This design was run with a modified .lib file in place of the original IHP SG13G2 PDK's. Gate delays, capacitances and power were changed (see the excerpt below), so these are not the results of the original IHP SG13G2. The PDK's .lef, .gds and wire RC files are unchanged.

### src/rtl/reg_bank_pkg.sv
// Shared types and default sizing for the reg_bank register file and its
// bulk-clear controller.
package reg_bank_pkg;

  localparam int DEF_DATA_W = 8;
  localparam int DEF_ADDR_W = 4;

  typedef enum logic {
    IDLE  = 1'b0,
    CLEAR = 1'b1
  } clr_state_e;

endpackage

### src/rtl/reg_bank_clr_ctrl.sv
// Bulk-clear sequencer: walks every address once, emitting a zero-write strobe
// per cycle, then pulses clr_done for one cycle.
module reg_bank_clr_ctrl
  import reg_bank_pkg::*;
#(
  parameter int ADDR_W = DEF_ADDR_W
) (
  input  logic              clk,
  input  logic              rst_n,
  input  logic              clr_req,
  output logic              clr_busy,
  output logic              clr_done,
  output logic [ADDR_W-1:0] sweep_addr,
  output logic              sweep_we,
  output clr_state_e        state
);

  logic [ADDR_W-1:0] cnt;

  // clr_req is only looked at in IDLE, so requests during a sweep are dropped.
  always_ff @(posedge clk or negedge rst_n) begin
    if (!rst_n) begin
      state    <= IDLE;
      cnt      <= '0;
      clr_busy <= 1'b0;
      clr_done <= 1'b0;
    end else begin
      clr_done <= 1'b0;
      case (state)
        IDLE: begin
          if (clr_req) begin
            state    <= CLEAR;
            cnt      <= '0;
            clr_busy <= 1'b1;
          end
        end
        CLEAR: begin
          cnt <= cnt + 1'b1;
          if (cnt == '1) begin
            state    <= IDLE;
            clr_busy <= 1'b0;
            clr_done <= 1'b1;
          end
        end
      endcase
    end
  end

  assign sweep_addr = cnt;
  assign sweep_we   = (state == CLEAR);

endmodule

### src/rtl/reg_bank.sv
// Two-read, one-write register bank with optional registered reads, optional
// hardwired-zero register 0 and a sweeping bulk-clear.
module reg_bank
  import reg_bank_pkg::*;
#(
  parameter int DATA_W   = DEF_DATA_W,
  parameter int ADDR_W   = DEF_ADDR_W,
  parameter int REG_READ = 0,
  parameter int ZERO_REG = 0
) (
  input  logic              clk,
  input  logic              rst_n,
  input  logic [ADDR_W-1:0] ra,
  input  logic [ADDR_W-1:0] rb,
  input  logic [ADDR_W-1:0] wa,
  input  logic [DATA_W-1:0] wd,
  input  logic              we,
  input  logic              clr_req,
  output logic [DATA_W-1:0] read_a,
  output logic [DATA_W-1:0] read_b,
  output logic              clr_busy,
  output logic              clr_done,
  output clr_state_e        clr_state
);

  localparam int DEPTH = 1 << ADDR_W;

  logic [DATA_W-1:0] mem [DEPTH];
  logic [ADDR_W-1:0] sweep_addr;
  logic              sweep_we;
  logic              user_we;
  logic              wr_en;
  logic [ADDR_W-1:0] wr_addr;
  logic [DATA_W-1:0] wr_data;

  reg_bank_clr_ctrl #(.ADDR_W(ADDR_W)) u_clr_ctrl (
    .clk        (clk),
    .rst_n      (rst_n),
    .clr_req    (clr_req),
    .clr_busy   (clr_busy),
    .clr_done   (clr_done),
    .sweep_addr (sweep_addr),
    .sweep_we   (sweep_we),
    .state      (clr_state)
  );

  // The sweep owns the write port while busy; user writes are dropped then.
  assign user_we = we && !clr_busy && !((ZERO_REG != 0) && (wa == '0));
  assign wr_en   = user_we || sweep_we;
  assign wr_addr = sweep_we ? sweep_addr : wa;
  assign wr_data = sweep_we ? '0 : wd;

  always_ff @(posedge clk or negedge rst_n) begin
    if (!rst_n) begin
      for (int i = 0; i < DEPTH; i++) mem[i] <= '0;
    end else if (wr_en) begin
      mem[wr_addr] <= wr_data;
    end
  end

  // With bypass set, returns the value the entry holds after this edge.
  function automatic logic [DATA_W-1:0] view(input logic [ADDR_W-1:0] addr,
                                             input logic bypass);
    if ((ZERO_REG != 0) && (addr == '0)) return '0;
    if (bypass && wr_en && (wr_addr == addr)) return wr_data;
    return mem[addr];
  endfunction

  if (REG_READ != 0) begin : g_reg_read
    always_ff @(posedge clk or negedge rst_n) begin
      if (!rst_n) begin
        read_a <= '0;
        read_b <= '0;
      end else begin
        read_a <= view(ra, 1'b1);
        read_b <= view(rb, 1'b1);
      end
    end
  end else begin : g_comb_read
    assign read_a = view(ra, 1'b0);
    assign read_b = view(rb, 1'b0);
  end

endmodule

### config.mk
export PLATFORM = ihp-sg13g2
export DESIGN_NAME = reg_bank
export DESIGN_NICKNAME = d
export VERILOG_FILES = /design/src/rtl/reg_bank_pkg.sv /design/src/rtl/reg_bank_clr_ctrl.sv /design/src/rtl/reg_bank.sv
export SDC_FILE = /design/constraint.sdc
export NUM_CORES = 1
export LEC_CHECK = 0
export ABC_AREA = 1
export BUFFER_PORTS_ARGS = -buffer_cell sg13g2_buf_4
export CAP_MARGIN = 20
export CORE_MARGIN = 20
export CORE_UTILIZATION = 66
export DETAILED_ROUTE_END_ITERATION = 16
export LIB_FILES = /design/modified/sg13g2_stdcell_typ_1p20V_25C.lib
export PLACE_DENSITY = 0.95
export SLEW_MARGIN = 20
export SYNTH_ARGS = -nofsm -noshare
export SYNTH_HDL_FRONTEND = slang
export SYNTH_SLANG_ARGS = --single-unit
### constraint.sdc
create_clock -name clk -period 1.3 [get_ports clk]
set_input_delay 0.195 -clock clk [delete_from_list [all_inputs] [get_ports clk]]
set_output_delay 0.195 -clock clk [all_outputs]
set_load 0.02 [all_outputs]
### ihp-sg13g2_excerpts/config.mk
# Some lines of ihp-sg13g2/config.mk
# A value set with ?= is a default, which the design's own settings replace.
export DONT_USE_CELLS += \
sg13g2_lgcp_1 \
sg13g2_sighold \
sg13g2_slgcp_1 \
sg13g2_dfrbp_2
export IO_PLACER_V ?= Metal2
export IO_PLACER_H ?= Metal3
export MIN_ROUTING_LAYER    ?= Metal2
export MAX_ROUTING_LAYER    ?= Metal5
### ihp-sg13g2_excerpts/tech.lef
# Some lines of ihp-sg13g2/lef/sg13g2_tech.lef
LAYER Metal2
  TYPE ROUTING ;
  DIRECTION VERTICAL ;
  PITCH 0.48 ;
  WIDTH 0.20 ;
END Metal2
LAYER Metal3
  TYPE ROUTING ;
  DIRECTION HORIZONTAL ;
  PITCH 0.42 ;
  WIDTH 0.20 ;
END Metal3
LAYER Metal4
  TYPE ROUTING ;
  DIRECTION VERTICAL ;
  PITCH 0.48 ;
  WIDTH 0.20 ;
END Metal4
LAYER Metal5
  TYPE ROUTING ;
  DIRECTION HORIZONTAL ;
  PITCH 0.42 ;
  WIDTH 0.20 ;
END Metal5
# Some lines of ihp-sg13g2/lef/sg13g2_stdcell.lef
SITE CoreSite
  CLASS CORE ;
  SIZE 0.48 BY 3.78 ;
END CoreSite
### ihp-sg13g2_excerpts/setRC.tcl
# Some lines of ihp-sg13g2/setRC.tcl
# Resistance in kohm and capacitance in pF, per um of wire. Final timing uses extracted values instead.
set_layer_rc -layer Metal2 -resistance 2.53519E-03 -capacitance 1.69121E-04
set_layer_rc -layer Metal3 -resistance 1.54329E-03 -capacitance 1.82832E-04
set_layer_rc -layer Metal4 -resistance 6.31424E-04 -capacitance 1.66454E-04
set_layer_rc -layer Metal5 -resistance 6.84051E-04 -capacitance 8.57431E-05
set_wire_rc -signal -resistance 2.07259E-03 -capacitance 1.73072E-04
set_wire_rc -clock -resistance 2.48603E-03 -capacitance 1.44812E-04
### ihp-sg13g2_excerpts/modified/cells.lib
/* modified .lib (not the original values) */
/* An excerpt, not the whole library; the values are the modified ones that the flow read. It holds,
   for a selection of cell families, the type with the most instances after synthesis of the first
   run. Some cells of the worst setup path after synthesis of the first run are included. Delay
   tables are given for some arcs of that path, cut to the rows and columns near its slews and
   loads. Further tables are examples, with their first few index points only. Other cells,
   attributes and tables are omitted. */
/* /design/modified/sg13g2_stdcell_typ_1p20V_25C.lib (modified) */
library (sg13g2_stdcell_typ_1p20V_25C) {
  delay_model : table_lookup;
  capacitive_load_unit (1,pf);
  leakage_power_unit : "1pW";
  time_unit : "1ns";
  voltage_unit : "1V";
  input_threshold_pct_fall : 50;
  input_threshold_pct_rise : 50;
  nom_voltage : 1.2;
  output_threshold_pct_fall : 50;
  output_threshold_pct_rise : 50;
  slew_lower_threshold_pct_fall : 20;
  slew_lower_threshold_pct_rise : 20;
  slew_upper_threshold_pct_fall : 80;
  slew_upper_threshold_pct_rise : 80;
  power_lut_template (POWER_7x7ds1) {
    variable_1 : input_transition_time;
    variable_2 : total_output_net_capacitance;
  }
  lu_table_template (TIMING_DELAY_7x7ds1) {
    variable_1 : input_net_transition;
    variable_2 : total_output_net_capacitance;
  }
  power_lut_template (passive_POWER_7x1ds1) {
    variable_1 : input_transition_time;
  }
  cell (sg13g2_a21oi_1) {
    area : 9.072;
    cell_leakage_power : 80.1339;
    pin (Y) {
      direction : "output";
      function : "!((A1*A2)+B1)";
      timing () {
        related_pin : "A1";
        timing_sense : negative_unate;
        timing_type : combinational;
        cell_rise (TIMING_DELAY_7x7ds1) {
          index_1 ("0.0186, 0.0966, 0.174");
          index_2 ("0.001, 0.0234");
          values ( \
            "0.0394046, 0.150111", \
            "0.0610242, 0.177376", \
            "0.0728587, 0.2003" \
          );
        }
      }
    }
    pin (A1) {
      direction : "input";
      capacitance : 0.00241114;
    }
    pin (A2) {
      direction : "input";
      capacitance : 0.00243959;
    }
    pin (B1) {
      direction : "input";
      capacitance : 0.00230263;
    }
  }
  cell (sg13g2_buf_1) {
    area : 7.2576;
    cell_leakage_power : 82.7377;
    pin (X) {
      direction : "output";
      function : "A";
      timing () {
        related_pin : "A";
        timing_sense : positive_unate;
        timing_type : combinational;
        cell_rise (TIMING_DELAY_7x7ds1) {
          index_1 ("0.0186, 0.0966");
          index_2 ("0.001, 0.0234, 0.039");
          values ( \
            "0.0377727, 0.0876394, 0.120757", \
            "0.0630605, 0.113413, 0.146585" \
          );
        }
        cell_fall (TIMING_DELAY_7x7ds1) {
          index_1 ("0.0186, 0.0966");
          index_2 ("0.001, 0.0234, 0.039");
          values ( \
            "0.0400507, 0.0819972, 0.108508", \
            "0.0649658, 0.108023, 0.134585" \
          );
        }
      }
    }
    pin (A) {
      direction : "input";
      capacitance : 0.00251236;
    }
  }
  cell (sg13g2_dfrbpq_1) {
    area : 48.9888;
    cell_leakage_power : 484.99;
    pin (Q) {
      direction : "output";
      function : "IQ";
      timing () {
        related_pin : "CLK";
        timing_sense : non_unate;
        timing_type : rising_edge;
        cell_rise (TIMING_DELAY_7x7ds1) {
          index_1 ("0.0186, 0.0966, 0.174");
          index_2 ("0.001, 0.0234, 0.039");
          values ( \
            "0.126613, 0.17946, 0.214546", \
            "0.157045, 0.210359, 0.245539", \
            "0.177837, 0.231053, 0.266224" \
          );
        }
      }
    }
    pin (CLK) {
      direction : "input";
      capacitance : 0.00252041;
      internal_power () {
        rise_power (passive_POWER_7x1ds1) {
          index_1 ("0.0186, 0.0966, 0.174");
          values ( \
            "0.00961072, 0.00927463, 0.0092976" \
          );
        }
      }
    }
    pin (D) {
      direction : "input";
      capacitance : 0.00129185;
    }
    pin (RESET_B) {
      direction : "input";
      capacitance : 0.00462886;
    }
    ff (IQ,IQN) {
      clear : "RESET_B'";
      clocked_on : "CLK";
      next_state : "D";
    }
  }
  cell (sg13g2_inv_1) {
    area : 5.4432;
    cell_leakage_power : 61.1131;
    pin (Y) {
      direction : "output";
      function : "!(A)";
      timing () {
        related_pin : "A";
        timing_sense : negative_unate;
        timing_type : combinational;
        cell_rise (TIMING_DELAY_7x7ds1) {
          index_1 ("0.0186, 0.0966");
          index_2 ("0.001, 0.0234");
          values ( \
            "0.0125445, 0.0517871", \
            "0.0242984, 0.0777012" \
          );
        }
      }
      internal_power () {
        related_pin : "A";
        rise_power (POWER_7x7ds1) {
          index_1 ("0.0186, 0.0966");
          index_2 ("0.001, 0.0234, 0.039");
          values ( \
            "0.00107804, 0.0013863, 0.00138206", \
            "0.00107772, 0.0012147, 0.00126913" \
          );
        }
      }
    }
    pin (A) {
      direction : "input";
      capacitance : 0.00306817;
    }
  }
  cell (sg13g2_nand2_1) {
    area : 7.2576;
    cell_leakage_power : 79.6207;
    pin (Y) {
      direction : "output";
      function : "!(A*B)";
      timing () {
        related_pin : "A";
        timing_sense : negative_unate;
        timing_type : combinational;
        cell_rise (TIMING_DELAY_7x7ds1) {
          index_1 ("0.0186, 0.0966");
          index_2 ("0.001, 0.0234");
          values ( \
            "0.0165841, 0.063408", \
            "0.0319051, 0.0945445" \
          );
        }
      }
      timing () {
        related_pin : "B";
        timing_sense : negative_unate;
        timing_type : combinational;
        cell_fall (TIMING_DELAY_7x7ds1) {
          index_1 ("0.0186, 0.0966, 0.174");
          index_2 ("0.001, 0.0234");
          values ( \
            "0.0255945, 0.0935678", \
            "0.0435769, 0.120494", \
            "0.053999, 0.143342" \
          );
        }
      }
      internal_power () {
        related_pin : "B";
        rise_power (POWER_7x7ds1) {
          index_1 ("0.0186, 0.0966, 0.174");
          index_2 ("0.001, 0.0234");
          values ( \
            "0.00166879, 0.00179501", \
            "0.00153828, 0.00167855", \
            "0.00163781, 0.0016258" \
          );
        }
      }
    }
    pin (A) {
      direction : "input";
      capacitance : 0.00216445;
    }
    pin (B) {
      direction : "input";
      capacitance : 0.00223359;
    }
  }
  cell (sg13g2_nand3_1) {
    area : 9.072;
    pin (Y) {
      direction : "output";
      function : "!(A*B*C)";
      timing () {
        related_pin : "B";
        timing_sense : negative_unate;
        timing_type : combinational;
        cell_rise (TIMING_DELAY_7x7ds1) {
          index_1 ("0.0186, 0.0966");
          index_2 ("0.001, 0.0234, 0.039");
          values ( \
            "0.0215622, 0.0679596, 0.0995881", \
            "0.0416443, 0.0995888, 0.132072" \
          );
        }
      }
      timing () {
        related_pin : "C";
        timing_sense : negative_unate;
        timing_type : combinational;
        cell_fall (TIMING_DELAY_7x7ds1) {
          index_1 ("0.0186, 0.0966, 0.174");
          index_2 ("0.001, 0.0234");
          values ( \
            "0.0417203, 0.140534", \
            "0.0605118, 0.163347", \
            "0.072919, 0.182634" \
          );
        }
      }
    }
    pin (A) {
      direction : "input";
      capacitance : 0.00215983;
    }
    pin (B) {
      direction : "input";
      capacitance : 0.00225712;
    }
    pin (C) {
      direction : "input";
      capacitance : 0.00223438;
    }
  }
  cell (sg13g2_nor2b_1) {
    area : 9.072;
    cell_leakage_power : 152.402;
    pin (Y) {
      direction : "output";
      function : "!(A+!B_N)";
      timing () {
        related_pin : "A";
        timing_sense : negative_unate;
        timing_type : combinational;
        cell_rise (TIMING_DELAY_7x7ds1) {
          index_1 ("0.0186, 0.0966");
          index_2 ("0.001, 0.0234");
          values ( \
            "0.0300237, 0.142875", \
            "0.049516, 0.172856" \
          );
        }
      }
    }
    pin (A) {
      direction : "input";
      capacitance : 0.00257266;
    }
    pin (B_N) {
      direction : "input";
      capacitance : 0.00199402;
    }
  }
  cell (sg13g2_o21ai_1) {
    area : 9.072;
    cell_leakage_power : 101.312;
    pin (Y) {
      direction : "output";
      function : "!((A1+A2)*B1)";
      timing () {
        related_pin : "A1";
        timing_sense : negative_unate;
        timing_type : combinational;
        cell_rise (TIMING_DELAY_7x7ds1) {
          index_1 ("0.0186, 0.0966, 0.174");
          index_2 ("0.001, 0.0234, 0.039");
          values ( \
            "0.0501311, 0.16772, 0.248238", \
            "0.0715112, 0.192024, 0.272754", \
            "0.085413, 0.212824, 0.293849" \
          );
        }
      }
    }
    pin (A1) {
      direction : "input";
      capacitance : 0.00370871;
    }
    pin (A2) {
      direction : "input";
      capacitance : 0.00367466;
    }
    pin (B1) {
      direction : "input";
      capacitance : 0.00353059;
    }
  }
}
The following results are with the modified .lib, not the original.
=== Word-level counts from Yosys, hierarchy flattened ===
Cells that the tools add are included.

* Flip-flop bits (word level): 135
* Input port bits: 24
* Output and inout port bits: 19
* Word-level logic and storage cells: 58

* Add/subtract/negate cells: 1
* Order comparisons: 4
* Equality and inequality tests: 3
* Mux-type cells: 21
* Bitwise gates (word level): 4
* Reduce and logical (&&, ||, !) cells: 5

{| class="wikitable"
|+ Operators with widths
! cell !! number
|-
| bitwise mux 128 bit || 1
|-
| binary-select mux 8 bit (select 4 bit) || 2
|-
| 2-to-1 mux 8 bit || 6
|-
| demux 8 bit (select 4 bit) || 1
|-
| greater-or-equal comparator 5 bit, second input constant || 3
|-
| NOT 4 -> 5 bit || 3
|-
| 2-to-1 mux 4 bit || 2
|-
| case mux 4 bit (2 select lines) || 1
|-
| 2-to-1 mux 1 bit || 6
|-
| < comparator 5 x 1 -> 1 bit, second input constant || 1
|-
| adder 4 x 1 -> 4 bit, second input constant || 1
|-
| equality test 4 bit, second input constant || 1
|-
| != test 2 bit, second input constant || 2
|-
| case mux 1 bit (2 select lines) || 2
|-
| logical AND 1 bit || 2
|-
| AND reduction 2 bit || 1
|-
| zero test 1 bit || 1
|-
| logical OR 1 bit || 1
|-
| NOT 1 bit || 1
|}

=== Depth between registers and ports, before layout ===
Gate-level depths: netlist of the first run.

* Word-level depth: 7
* Gate-level depth with buffers: 10
* Gate-level depth less buffers: 8

=== Cells and area by module ===
From an unflattened synthesis of the first run, not the netlist that was laid out.

* Cell total of the unflattened synthesis: 1332
* Area, all modules: 16579.9 sq um

{| class="wikitable"
|+ Modules (own cells, without submodules)
! module !! instances !! cells an instance !! area each (sq um) !! sequential area each (sq um)
|-
| reg_bank || 1 || 1297 || 16021.2 || 6270.6
|-
| reg_bank_clr_ctrl || 1 || 35 || 558.8 || 342.9
|}

=== Worst setup path after synthesis of the first run ===
Ideal clock, no wire load.

* Kind: input-to-output
* Start: input port rb[0]
* End: output port read_b[5]
* Data arrival time: 0.610 ns
* Data required time: 1.105 ns
* Setup slack: 0.495 ns
* Stages: 8
* Path buffers: 2
* Cells stage by stage: buf_1 inv_1 buf_1 nand3_1 nand3_1 nand2_1 nand2_1 nand2_1

* Cells in the longest elaborated chain, start to end: 4

{| class="wikitable"
|+ RTL lines
! item !! line !! text
|-
| start, declared || reg_bank.sv:14 || <nowiki>input logic [ADDR_W-1:0] rb,</nowiki>
|-
| NOT 4 -> 5 bit (not written as such) || reg_bank.sv:66 || <nowiki>return mem[addr];</nowiki>
|-
| binary-select mux 8 bit (select 4 bit) || reg_bank.sv:66 ||
|-
| 2-to-1 mux 8 bit (not written as such) (2 in series) || reg_bank.sv:66 ||
|-
| end, declared || reg_bank.sv:20 || <nowiki>output logic [DATA_W-1:0] read_b,</nowiki>
|}

No other way between the ends. The select of a mux whose other input is x is not followed.

=== Final worst setup path of the first run ===
* Start: register u_clr_ctrl.state
* End: register mem[26] (netlist bit)

* Cells in the longest elaborated chain, start to end: 7
* Elaborated cells on any way between the ends: 10
* Classes of those cells: order compare (2); mux (5); bitwise (1); reduce/logical (2)

{| class="wikitable"
|+ RTL lines
! item !! line !! text
|-
| start, declared || reg_bank_clr_ctrl.sv:15 || <nowiki>output clr_state_e state</nowiki>
|-
| start signal, assigned || reg_bank_clr_ctrl.sv:23 || <nowiki>state <= IDLE;</nowiki>
|-
| start signal, assigned || reg_bank_clr_ctrl.sv:32 || <nowiki>state <= CLEAR;</nowiki>
|-
| start signal, assigned || reg_bank_clr_ctrl.sv:40 || <nowiki>state <= IDLE;</nowiki>
|-
| 2-to-1 mux 4 bit || reg_bank.sv:50 || <nowiki>assign wr_addr = sweep_we ? sweep_addr : wa;</nowiki>
|-
| NOT 4 -> 5 bit (not written as such) || reg_bank.sv:57 || <nowiki>mem[wr_addr] <= wr_data;</nowiki>
|-
| greater-or-equal comparator 5 bit (not written as such) / < comparator 5 x 1 -> 1 bit (equally long branches) || reg_bank.sv:57 ||
|-
| logical AND 1 bit (not written as such) || reg_bank.sv:57 ||
|-
| 2-to-1 mux 8 bit (not written as such) || reg_bank.sv:57 ||
|-
| demux 8 bit (select 4 bit) || reg_bank.sv:57 ||
|-
| bitwise mux 128 bit || reg_bank.sv:57 ||
|-
| end signal, assigned by index || reg_bank.sv:57 ||
|-
| end, declared || reg_bank.sv:28 || <nowiki>logic [DATA_W-1:0] mem [DEPTH];</nowiki>
|}

Parallel ways exist; a longest one is shown, timed or not.
A chain may end at the register's enable or synchronous reset.

=== Cells and area after synthesis of the first run, for the excerpt's cell types ===
{| class="wikitable"
|+ Cells by type
! library cell !! number !! area of all instances (sq um)
|-
| nand2_1 || 558 || 4049.7
|-
| nand3_1 || 330 || 2993.8
|-
| dfrbpq_1 || 135 || 6613.5
|-
| inv_1 || 92 || 500.8
|-
| buf_1 || 52 || 377.4
|-
| nor2b_1 || 10 || 90.7
|-
| o21ai_1 || 8 || 72.6
|-
| a21oi_1 || 2 || 18.1
|-
| types not in the excerpt (9) || 104 || 1388.0
|-
| all cells || 1291 || 16104.6
|}

=== Slew, load and delay along the worst setup path after synthesis of the first run ===
Ideal clock, no wire load.

* Kind: input-to-output
* Arrival at the input port: 0.1950 ns

{| class="wikitable"
|+ Arc by arc
! library cell !! arc !! edges !! input slew (ns) !! fanout !! load capacitance (pF) !! cell delay (ns)
|-
| buf_1 || A->X || fall->fall || 0.0000 || 6 || 0.0147 || 0.0597
|-
| inv_1 || A->Y || fall->rise || 0.0412 || 5 || 0.0123 || 0.0378
|-
| buf_1 || A->X || rise->rise || 0.0371 || 10 || 0.0232 || 0.0934
|-
| nand3_1 || C->Y || rise->fall || 0.0784 || 1 || 0.0022 || 0.0615
|-
| nand3_1 || B->Y || fall->rise || 0.0345 || 1 || 0.0023 || 0.0285
|-
| nand2_1 || B->Y || rise->fall || 0.0258 || 1 || 0.0021 || 0.0307
|-
| nand2_1 || A->Y || fall->rise || 0.0190 || 1 || 0.0023 || 0.0194
|-
| nand2_1 || B->Y || rise->fall || 0.0220 || 1 || 0.0200 || 0.0844
|}

* Data arrival time: 0.6104 ns
* Data required time: 1.1050 ns
* Setup slack: 0.4946 ns

The following results are with the modified .lib, not the original.
==> impl_metrics.csv, run 1 <==
group,metric,value,unit
outcome,run_status,"finished with violations",
outcome,violations,"max-fanout violations",
clocking,cts_resized,0,
floorplanning,die_w,196.2,µm
power_and_ir_drop,p_per_area,881.3,nW/µm²
route,drc,0,
logic_synthesis,ys_types,17,
logic_synthesis,yosysSeqAreaShare,41.07,%
clocking,post-cts-setup-buffer-count,0,
logic_synthesis,synth_warnings,1,
route,wire_per_inst,26.93,µm
timing,fin_crit_sh,89.95,%
power_and_ir_drop,peakVddDrop,20.34,mV
logic_synthesis,synthMuxAreaShare,0,%
logic_synthesis,synth_comb_area_leader,"simple AND/OR/NAND/NOR gates",
logic_synthesis,synth_simple_gate_area_share,47.76,%
clocking,clock_sinks,135,
global_route,overflow,0,
floorplanning,die-area,38500,µm²
timing,relSlewSlack,87.77,%
timing,finalSetupViolations,0,
route,viasPerCell,6.592,
power_and_ir_drop,total_power,16.12,mW
power_and_ir_drop,leakagePower,406.8,nW
timing,fin_worst_skew,0.003653,ns
route,ant_nets,0,
clocking,path_clk_slew,0.02,ns
timing,tightest_slew,0.3067,ns
floorplanning,start_util,68.28,%
logic_synthesis,netlist_area,16100,µm²
clocking,cts_tree,"built",
global_route,antenna_found_initial,0,
global_route,grt_max_degree,17,
timing,drv_fanout,1,
run,cap_viol_max_count,0,
timing,min_period,1.169,ns
final_layout,fin_util,77.56,%
place,port_buffers,42,
clocking,cts_htree_levels,5,
clocking,cts_root_buf,"buf_8",
place,dp.cells,1396,
floorplanning,row_count,40,
logic_synthesis,synthCells,1291,
route,wl,39110,µm
timing,setup_tns,0,ns
worst_setup_path,path_class,"reg -> reg",
clocking,clock_latency,0.28,ns
final_layout,antenna_cells,0,
route,drtIter0Drc,955,
route,vias,9572,
global_route,grt_pass1_wl,61120,µm
clocking,clock_path_buffers,3,
floorplanning,ios,43,
clocking,cts_buffers,49,
place,hpwl,29240,µm
worst_setup_path,crit_path_end_kind,"flip-flop",
logic_synthesis,synth_xor_area_share,0,%
worst_hold_path,hp-class,"in -> reg",
worst_setup_path,cp_data_arrival_time,1.35,ns
worst_setup_path,critPathLaunchType,"flip-flop",
place,routabilityCongestion,0.5754,
final_layout,layout.nets,1471,
worst_setup_path,crit_path_max_fanout,8,
final_layout,drive_gt1_share,9.711,%
worst_setup_path,worstPathRequired,1.48,ns
logic_synthesis,synth-compound-area-share,0.5633,%
final_layout,layout.cells.non_filler,1452,
final_layout,synthToLayoutAreaGrowth,13.60,%
logic_synthesis,synth-seq-cells,135,
floorplanning,core-area,23590,µm²
timing,rsz0062_at_grt,"false",
floorplanning,dieHeight,196.2,µm
route,drt_pre_antenna_iters,5,
timing,max_freq,855.1,MHz
global_route,grt_pass1_vias,9043,
timing,final-hold-violation-count,0,
global_route,grt.total_usage,13.64,%
clocking,cts.hold.buffers_added,0,
logic_synthesis,syn_area_per_cell,12.47,µm²
floorplanning,taps,0,
timing,final_max_slew_viol_count,0,
logic_synthesis,synth_fp_nets,1315,
==> sequential cells by signal, indices dropped and copies added (netlist names) <==
name                   flops
u_clr_ctrl.clr_busy        1
mem                      128
u_clr_ctrl.sweep_addr      4
u_clr_ctrl.state           1
u_clr_ctrl.clr_done        1
==> cells in the mapped netlist, drive strengths merged <==
| cell | count | area share (%) |
|---|---|---|
| nor2b | 10 | 0.56 |
| nand2 | 586 | 27 |
| a21oi | 2 | 0.11 |
| nor2 | 11 | 0.61 |
| buf | 97 | 7.3 |
| nand2b | 17 | 0.96 |
| nand3 | 330 | 19 |
| inv | 95 | 3.3 |
| dfrbpq | 135 | 41 |
| o21ai | 8 | 0.45 |
==> cells in the final DEF, fill, tap and decap left out <==
master / count
buf_4: 43
nand2_1: 558
o21ai_1: 8
inv_2: 2
nor2_1: 5
nand2_2: 28
nand2b_1: 17
nor2b_1: 10
inv_1: 92
dfrbpq_1: 135
nand3_1: 330
buf_8: 34
buf_16: 16
buf_1: 154
buf_2: 11
nor2_2: 6
a21oi_1: 2
inv_4: 1
==> final cells by class <==
| cell class | instances | area, µm² |
|---|---|---|
| repair buffers | 202 | 1814 |
| inverters | 95 | 526.2 |
| flip-flops and latches | 135 | 6613 |
| fillers | 1036 | 5293 |
| multi-input cells | 964 | 7786 |
| clock buffers | 56 | 1555 |
==> metal layers <==
layer   track usage [%]  vias up  wire length [µm]
Metal3            20.53      816             16270
Metal5          0.01802        -               336
Metal1                -     4509                 -
Metal2            34.21     4214             17190
Metal4            1.514       33              5305
==> final timing paths <==
check / startpoint / endpoint / slack (ns) / cells after the start
setup reg to reg: u_clr_ctrl.state$_DFF_PN0_ / mem[26]$_DFFE_PN0P_ / 0.13 / 10
setup / recovery: u_clr_ctrl.state$_DFF_PN0_ / mem[26]$_DFFE_PN0P_ / 0.13 / 10
hold reg to reg: mem[108]$_DFFE_PN0P_ / mem[108]$_DFFE_PN0P_ / 0.21 / 2
max in group asynchronous: rst_n / mem[112]$_DFFE_PN0P_ / 0.82 / 3
hold / removal: clr_req / u_clr_ctrl.sweep_addr[1]$_DFFE_PN0P_ / 0.1 / 4
min in group asynchronous: rst_n / mem[77]$_DFFE_PN0P_ / 0.21 / 2
==> logic make-up (layout without fill, tap and decap cells) <==
group                  count (synthesis)  count (layout)
and+or+nand+nor                      954             954
AOI/OAI and AO/OA                     10              10
DFF                                  135             135
buffers and inverters                192             353
==> report_power, final <==
group	switching, mW	internal [mW]	total [mW]
registers	0.486	6.19	6.67
clock network	1.58	3.29	4.87
logic	3.25	1.32	4.58
total	5.32	10.8	16.1
==> through the flow <==
step | worst slack [ns] | hold WS (ns) | instance area, µm²
detailed placement | 0.1659 | 0.2096 | 16740
floorplan | 0.4946 | 0.2008 | 16100
global placement | 0.2007 | 0.2088 | 16740
CTS | 0.1347 | 0.07503 | 18290
finish | 0.1306 | 0.09784 | 18290
global route | 0.005946 | 0.08704 | 18290
==> worst max-delay path: stages, from the launching register on <==
cell      delay (ns)
dfrbpq_1        0.21
buf_1           0.14
nor2_1          0.06
nor2_1          0.07
nand2_1         0.09
nor2_2          0.10
buf_1           0.14
buf_1           0.10
nand2_2         0.09
nand2_1         0.05
nand2_1         0.04
Note: power is estimated with default switching activity, not from simulation.
==> run 2, diff against run 1 <==
--- a/config.mk
+++ b/config.mk
@@ -9,10 +9,10 @@
 export BUFFER_PORTS_ARGS = -buffer_cell sg13g2_buf_4
 export CAP_MARGIN = 20
 export CORE_MARGIN = 20
-export CORE_UTILIZATION = 66
+export CORE_UTILIZATION = 45
 export DETAILED_ROUTE_END_ITERATION = 16
 export LIB_FILES = /design/modified/sg13g2_stdcell_typ_1p20V_25C.lib
-export PLACE_DENSITY = 0.95
+export PLACE_DENSITY = 0.72
 export SLEW_MARGIN = 20
 export SYNTH_ARGS = -nofsm -noshare
 export SYNTH_HDL_FRONTEND = slang
The following results are with the modified .lib, not the original.
==> run 2 against run 1 <==
  * The flow still finishes with violations (max-fanout violations)
  * Hold slack got worse by 0.022 ns
  * Via count fell by 6.6%
  * Clock power rose by 0.8%
  * Critical path type is now in -> out
  * Critical endpoint is now read_b[6]
  * Largest power group unchanged
==> impl_metrics.csv, run 2 (synthesis results as in run 1) <==
group,metric,value,unit
final_layout,layout_commonest_cell,"nand2_1",
outcome,violations,"max-fanout violations",
floorplanning,taps,0,
final_layout,antenna_cells,0,
global_route,grt_max_degree,17,
power_and_ir_drop,total_power,16.20,mW
power_and_ir_drop,intPower,10.96,mW
clocking,clock_sinks,135,
power_and_ir_drop,sw_frac_of_total,32.34,%
final_layout,layout.nets,1481,
clocking,cts_resized,0,
timing,final_max_slew_viol_count,0,
route,drt_pre_antenna_iters,5,
power_and_ir_drop,switchingPower,5.241,mW
power_and_ir_drop,power.share.sequential,41.1,%
timing,drv_fanout,1,
timing,final-hold-violation-count,0,
clocking,path_clk_slew,0.02,ns
place,port_buffers,42,
clocking,clock_latency,0.28,ns
worst_hold_path,hp-class,"in -> async",
clocking,cts_root_buf,"buf_8",
global_route,grt.total_usage,9.724,%
place,routabilityCongestion,0.5433,
clocking,post-cts-setup-buffer-count,0,
timing,layout_setup_ws,0.1522,ns
place,hpwl,30020,µm
power_and_ir_drop,leakagePower,1007,nW
final_layout,layout.cells.non_filler,1462,
final_layout,fin_util,52.71,%
route,viasPerCell,6.116,
timing,fin_crit_sh,88.29,%
global_route,grt_pass1_wl,58870,µm
clocking,cts_buffers,49,
global_route,antenna_found_initial,0,
timing,fin_worst_skew,0.003969,ns
route,wl,38160,µm
run,cap_viol_max_count,0,
timing,max_freq,871.2,MHz
timing,whs,0.07586,ns
route,drc,0,
clocking,cts.hold.buffers_added,0,
final_layout,drive_gt1_share,10.33,%
place,dp.cells,1406,
worst_setup_path,crit_path_max_fanout,8,
floorplanning,start_util,46.09,%
timing,setup_tns,0,ns
floorplanning,die-area,52520,µm²
route,ant_nets,0,
worst_setup_path,worstPathRequired,1.11,ns
timing,rsz0062_at_grt,"false",
power_and_ir_drop,p_clk_share,30.3,%
route,drtIter0Drc,529,
clocking,cts_htree_levels,5,
place,dpl_cell_area,16860,µm²
worst_setup_path,path_class,"in -> out",
final_layout,largest_register,"mem",
global_route,overflow,0,
timing,finalSetupViolations,0,
floorplanning,dieHeight,229.2,µm
final_layout,largest_register_ff_count,128,
route,wire_per_inst,26.10,µm
timing,min_period,1.148,ns
timing,relSlewSlack,87.34,%
power_and_ir_drop,p_per_area,879.7,nW/µm²
place,pre_cts_slack,0.1688,ns
outcome,run_status,"finished with violations",
floorplanning,core-area,34940,µm²
worst_setup_path,cp_data_arrival_time,0.95,ns
clocking,cts_tree,"built",
worst_setup_path,critPathLaunchType,"input pin",
timing,tightest_slew,0.3175,ns
power_and_ir_drop,combinationalPowerShare,28.6,%
global_route,grt_pass1_vias,8742,
final_layout,synthToLayoutAreaGrowth,14.36,%
floorplanning,row_count,49,
floorplanning,ios,43,
final_layout,layout_common_cells,"nand2_1, nand3_1, buf_1, dfrbpq_1, inv_1",
power_and_ir_drop,peakVddDrop,35.75,mV
floorplanning,die_w,229.2,µm
worst_setup_path,crit_path_end_kind,"output port",
final_layout,fin_area,18420,µm²
route,vias,8941,
clocking,clock_path_buffers,3,
run 2: cell type report:
class,instances,area [µm²]
Fill cell,2086,16520
Multi-Input combinational cell,964,7782
Sequential cell,135,6613
Timing Repair Buffer,212,1941
Clock buffer,56,1555
Inverter,95,526.2
run 2: per-layer routing:
| layer | global-route usage, % | up-vias | routed length, µm |
|---|---|---|---|
| Metal1 | - | 4532 | - |
| Metal3 | 15.49 | 297 | 16700 |
| Metal4 | 0.1681 | 8 | 2113 |
| Metal2 | 24.17 | 4104 | 19320 |
| Metal5 | 0 | - | 33 |
run 2: critical path, stage by stage:
cell and delay, ns:
buf_4 0.07, inv_1 0.09, buf_1 0.12, buf_2 0.10
nand2_1 0.04, nand3_1 0.03, nand3_1 0.06, nand2_1 0.03
nand2_1 0.09, nand2_1 0.05, buf_4 0.07
run 2: worst paths after layout:
path | startpoint | to | slack [ns] | cells past startpoint
max | rb[2] | read_b[6] | 0.15 | 11
min | rst_n | u_clr_ctrl.sweep_addr[2]$_DFFE_PN0P_ | 0.08 | 1
max reg2reg | u_clr_ctrl.state$_DFF_PN0_ | mem[75]$_DFFE_PN0P_ | 0.24 | 9
min reg2reg | mem[18]$_DFFE_PN0P_ | mem[18]$_DFFE_PN0P_ | 0.21 | 2
max in group asynchronous | rst_n | mem[3]$_DFFE_PN0P_ | 0.75 | 4
min in group clk | clr_req | u_clr_ctrl.sweep_addr[1]$_DFFE_PN0P_ | 0.08 | 4
run 2: power by group through the flow:
stage	clock network [mW]	registers (mW)	logic, mW
global route	5.12	6.75	5.21
floorplan	0	6.48	3.72
global placement	0	6.66	4.50
detailed placement	0	6.68	4.57
finish	4.91	6.66	4.64
CTS	4.90	6.66	4.61
==> run 3, diff against run 2 <==
==> constraint.sdc (replaced) <==
create_clock -name clk -period 1.1 [get_ports clk]
set_input_delay 0.165 -clock clk [delete_from_list [all_inputs] [get_ports clk]]
set_output_delay 0.165 -clock clk [all_outputs]
set_load 0.02 [all_outputs]
The following results are with the modified .lib, not the original.
==> run 3 against run 2 <==
  * The run still ends with max-fanout violations unresolved
  * Non-clock buffer count increased by 19
  * First-iteration DRC count decreased by 2.6%
  * Hold slack worse by 0.028 ns
  * Sequential power increased by 18%
  * Utilization rose by 0.75 points
  * Clock power is 18% higher
  * Combinational power is 21% higher
  * Final cell count is 1.3% higher
  * Sequential cell count unchanged
  * Power increased by 19%
  * Critical path type unchanged
  * Critical endpoint is now read_a[4]
  * Largest cell class unchanged
==> impl_metrics.csv, run 3 (synthesis results as in run 1) <==
group,metric,value,unit
worst_setup_path,worst-path-buf-inv,5,
timing,finalSetupViolations,0,
clocking,clock_latency,0.28,ns
clocking,cts_root_buf,"buf_8",
power_and_ir_drop,total_power,19.28,mW
route,drtIter0Drc,515,
place,dpl_cell_area,17110,µm²
floorplanning,taps,0,
global_route,grt_max_degree,17,
timing,rsz0062_at_grt,"false",
power_and_ir_drop,leakagePower,1001,nW
timing,drv_fanout,1,
worst_setup_path,crit_path_max_fanout,8,
route,viasPerCell,6.077,
final_layout,largest_register,"mem",
timing,fin_worst_skew,0.007156,ns
timing,final-hold-violation-count,0,
final_layout,synthToLayoutAreaGrowth,15.99,%
global_route,grt_pass1_wl,58900,µm
power_and_ir_drop,peakVddDrop,28.82,mV
worst_hold_path,hp-class,"in -> reg",
global_route,grt_pass1_vias,8871,
worst_setup_path,cpMostUsedCell,"nand2_1",
global_route,grt.total_usage,9.820,%
route,wl_metal2,19100,µm
clocking,path_clk_slew,0.02,ns
final_layout,ff_latch_area,6613,µm²
final_layout,drive_gt1_share,11.48,%
place,port_buffers,42,
place,routabilityCongestion,0.5241,
timing,min_period,1.037,ns
clocking,clock_sinks,135,
timing,final_max_slew_viol_count,0,
timing,fin_crit_sh,94.31,%
final_layout,largest_register_ff_count,128,
clocking,cts_htree_levels,5,
outcome,run_status,"finished with violations",
worst_setup_path,cp_top_family,"buffers and inverters",
clocking,cts_buffers,49,
route,drt_pre_antenna_iters,4,
floorplanning,ios,43,
final_layout,fin_area,18680,µm²
worst_setup_path,critPathLaunchType,"input pin",
global_route,antenna_found_initial,0,
worst_setup_path,crit_path_end_kind,"output port",
final_layout,antenna_cells,0,
route,wl,38580,µm
route,metal3_wirelength,16720,µm
final_layout,fillers,2048,
floorplanning,die_w,229.2,µm
final_layout,layout.nets,1500,
worst_setup_path,crit_slowest_cell,"nand3_1",
worst_setup_path,path_cells,"buf_4 > buf_4 > buf_2 > buf_2 > nand2_1 > nand2_1 > nand2_1 > nand3_1 > nand3_1 > nand2_1 > buf_4",
power_and_ir_drop,p_per_area,1032,nW/µm²
route,vias,9000,
worst_setup_path,path_class,"in -> out",
clocking,cts_tree,"built",
final_layout,layout_commonest_cell,"nand2_1",
timing,relSlewSlack,86.54,%
route,metal4_length,2712,µm
outcome,violations,"max-fanout violations",
route,ant_nets,0,
final_layout,layout_common_cells,"nand2_1, nand3_1, buf_1, dfrbpq_1, inv_1",
floorplanning,row_count,49,
global_route,overflow,0,
worst_setup_path,cp_data_arrival_time,0.87,ns
timing,tightest_slew,0.3376,ns
floorplanning,die-area,52520,µm²
final_layout,multiInputGateArea,7782,µm²
place,hpwl,30120,µm
worst_setup_path,crit_path_max_incr_delay,0.12,ns
timing,setup_tns,0,ns
clocking,clock_path_buffers,3,
timing,max_freq,964.0,MHz
worst_setup_path,r2r_slack,0.12,ns
route,drc,0,
floorplanning,dieHeight,229.2,µm
floorplanning,start_util,46.09,%
floorplanning,core-area,34940,µm²
run,cap_viol_max_count,0,
worst_setup_path,worstPathRequired,0.94,ns
route,wire_per_inst,26.05,µm
[run 3: changes by cell type in the layout (fill, tap and decap cells not counted)]
| cell | delta |
|---|---|
| buf_2 | +11 |
| buf_4 | +3 |
| buf_8 | +5 |
[run 3: path summary, 6_finish.rpt]
check / start / to / cells after the start
setup / recovery: ra[2] / read_a[4] / 11
hold / removal: clr_req / u_clr_ctrl.sweep_addr[1]$_DFFE_PN0P_ / 4
setup reg to reg: u_clr_ctrl.state$_DFF_PN0_ / mem[42]$_DFFE_PN0P_ / 8
hold reg to reg: mem[4]$_DFFE_PN0P_ / mem[4]$_DFFE_PN0P_ / 2
max in group asynchronous: rst_n / mem[6]$_DFFE_PN0P_ / 4
min in group asynchronous: rst_n / mem[119]$_DFFE_PN0P_ / 2
[run 3: metal layers]
metal | part of all wire [%] | global-route usage (%)
Metal2 | 50 | 24.56
Metal3 | 43 | 15.28
Metal4 | 7.0 | 0.4874
Metal5 | 0.13 | 0
[run 3: metrics by stage]
stage	hold slack [ns]	setup WS (ns)	std cells	utilization, %
global route	0.02096	0.001329	1481	53.46
finish	0.04812	0.06262	1481	53.46
CTS	0.02529	0.04800	1481	53.44
detailed placement	0.2103	-0.005617	1425	48.98
floorplan	0.2008	0.3497	1291	-
global placement	0.2086	0.06627	1424	48.96
[run 3: final cells by class]
type                    instances  area share (%)
clock buffers                  56           8.324
inverters                      95           2.817
repair buffers                231           11.79
multi-input cells             964           41.66
flip-flops and latches        135           35.41
[run 3: worst reg2reg max path: cells and delay by family, from the launching register on]
kind                   cells  stage delay, ns
AO/OA/AOI/OAI              1            0.15
AND/OR/NAND/NOR            3            0.20
buffers and inverters      4            0.38
flip-flops                 1            0.16
[run 3: where the power goes]
part           switching [mW]  internal (mW)  total, mW
logic                    3.72           1.90       5.62
registers               0.558           7.31       7.87
clock network            1.90           3.89       5.79
total                    6.18           13.1       19.3
[run 3: what timing repair did]
item | CTS | global route
setup endpoints to repair | 2 | 17
resized for setup | 1 | 5
hold buffers | 0 | 0
setup buffers | 0 | 0
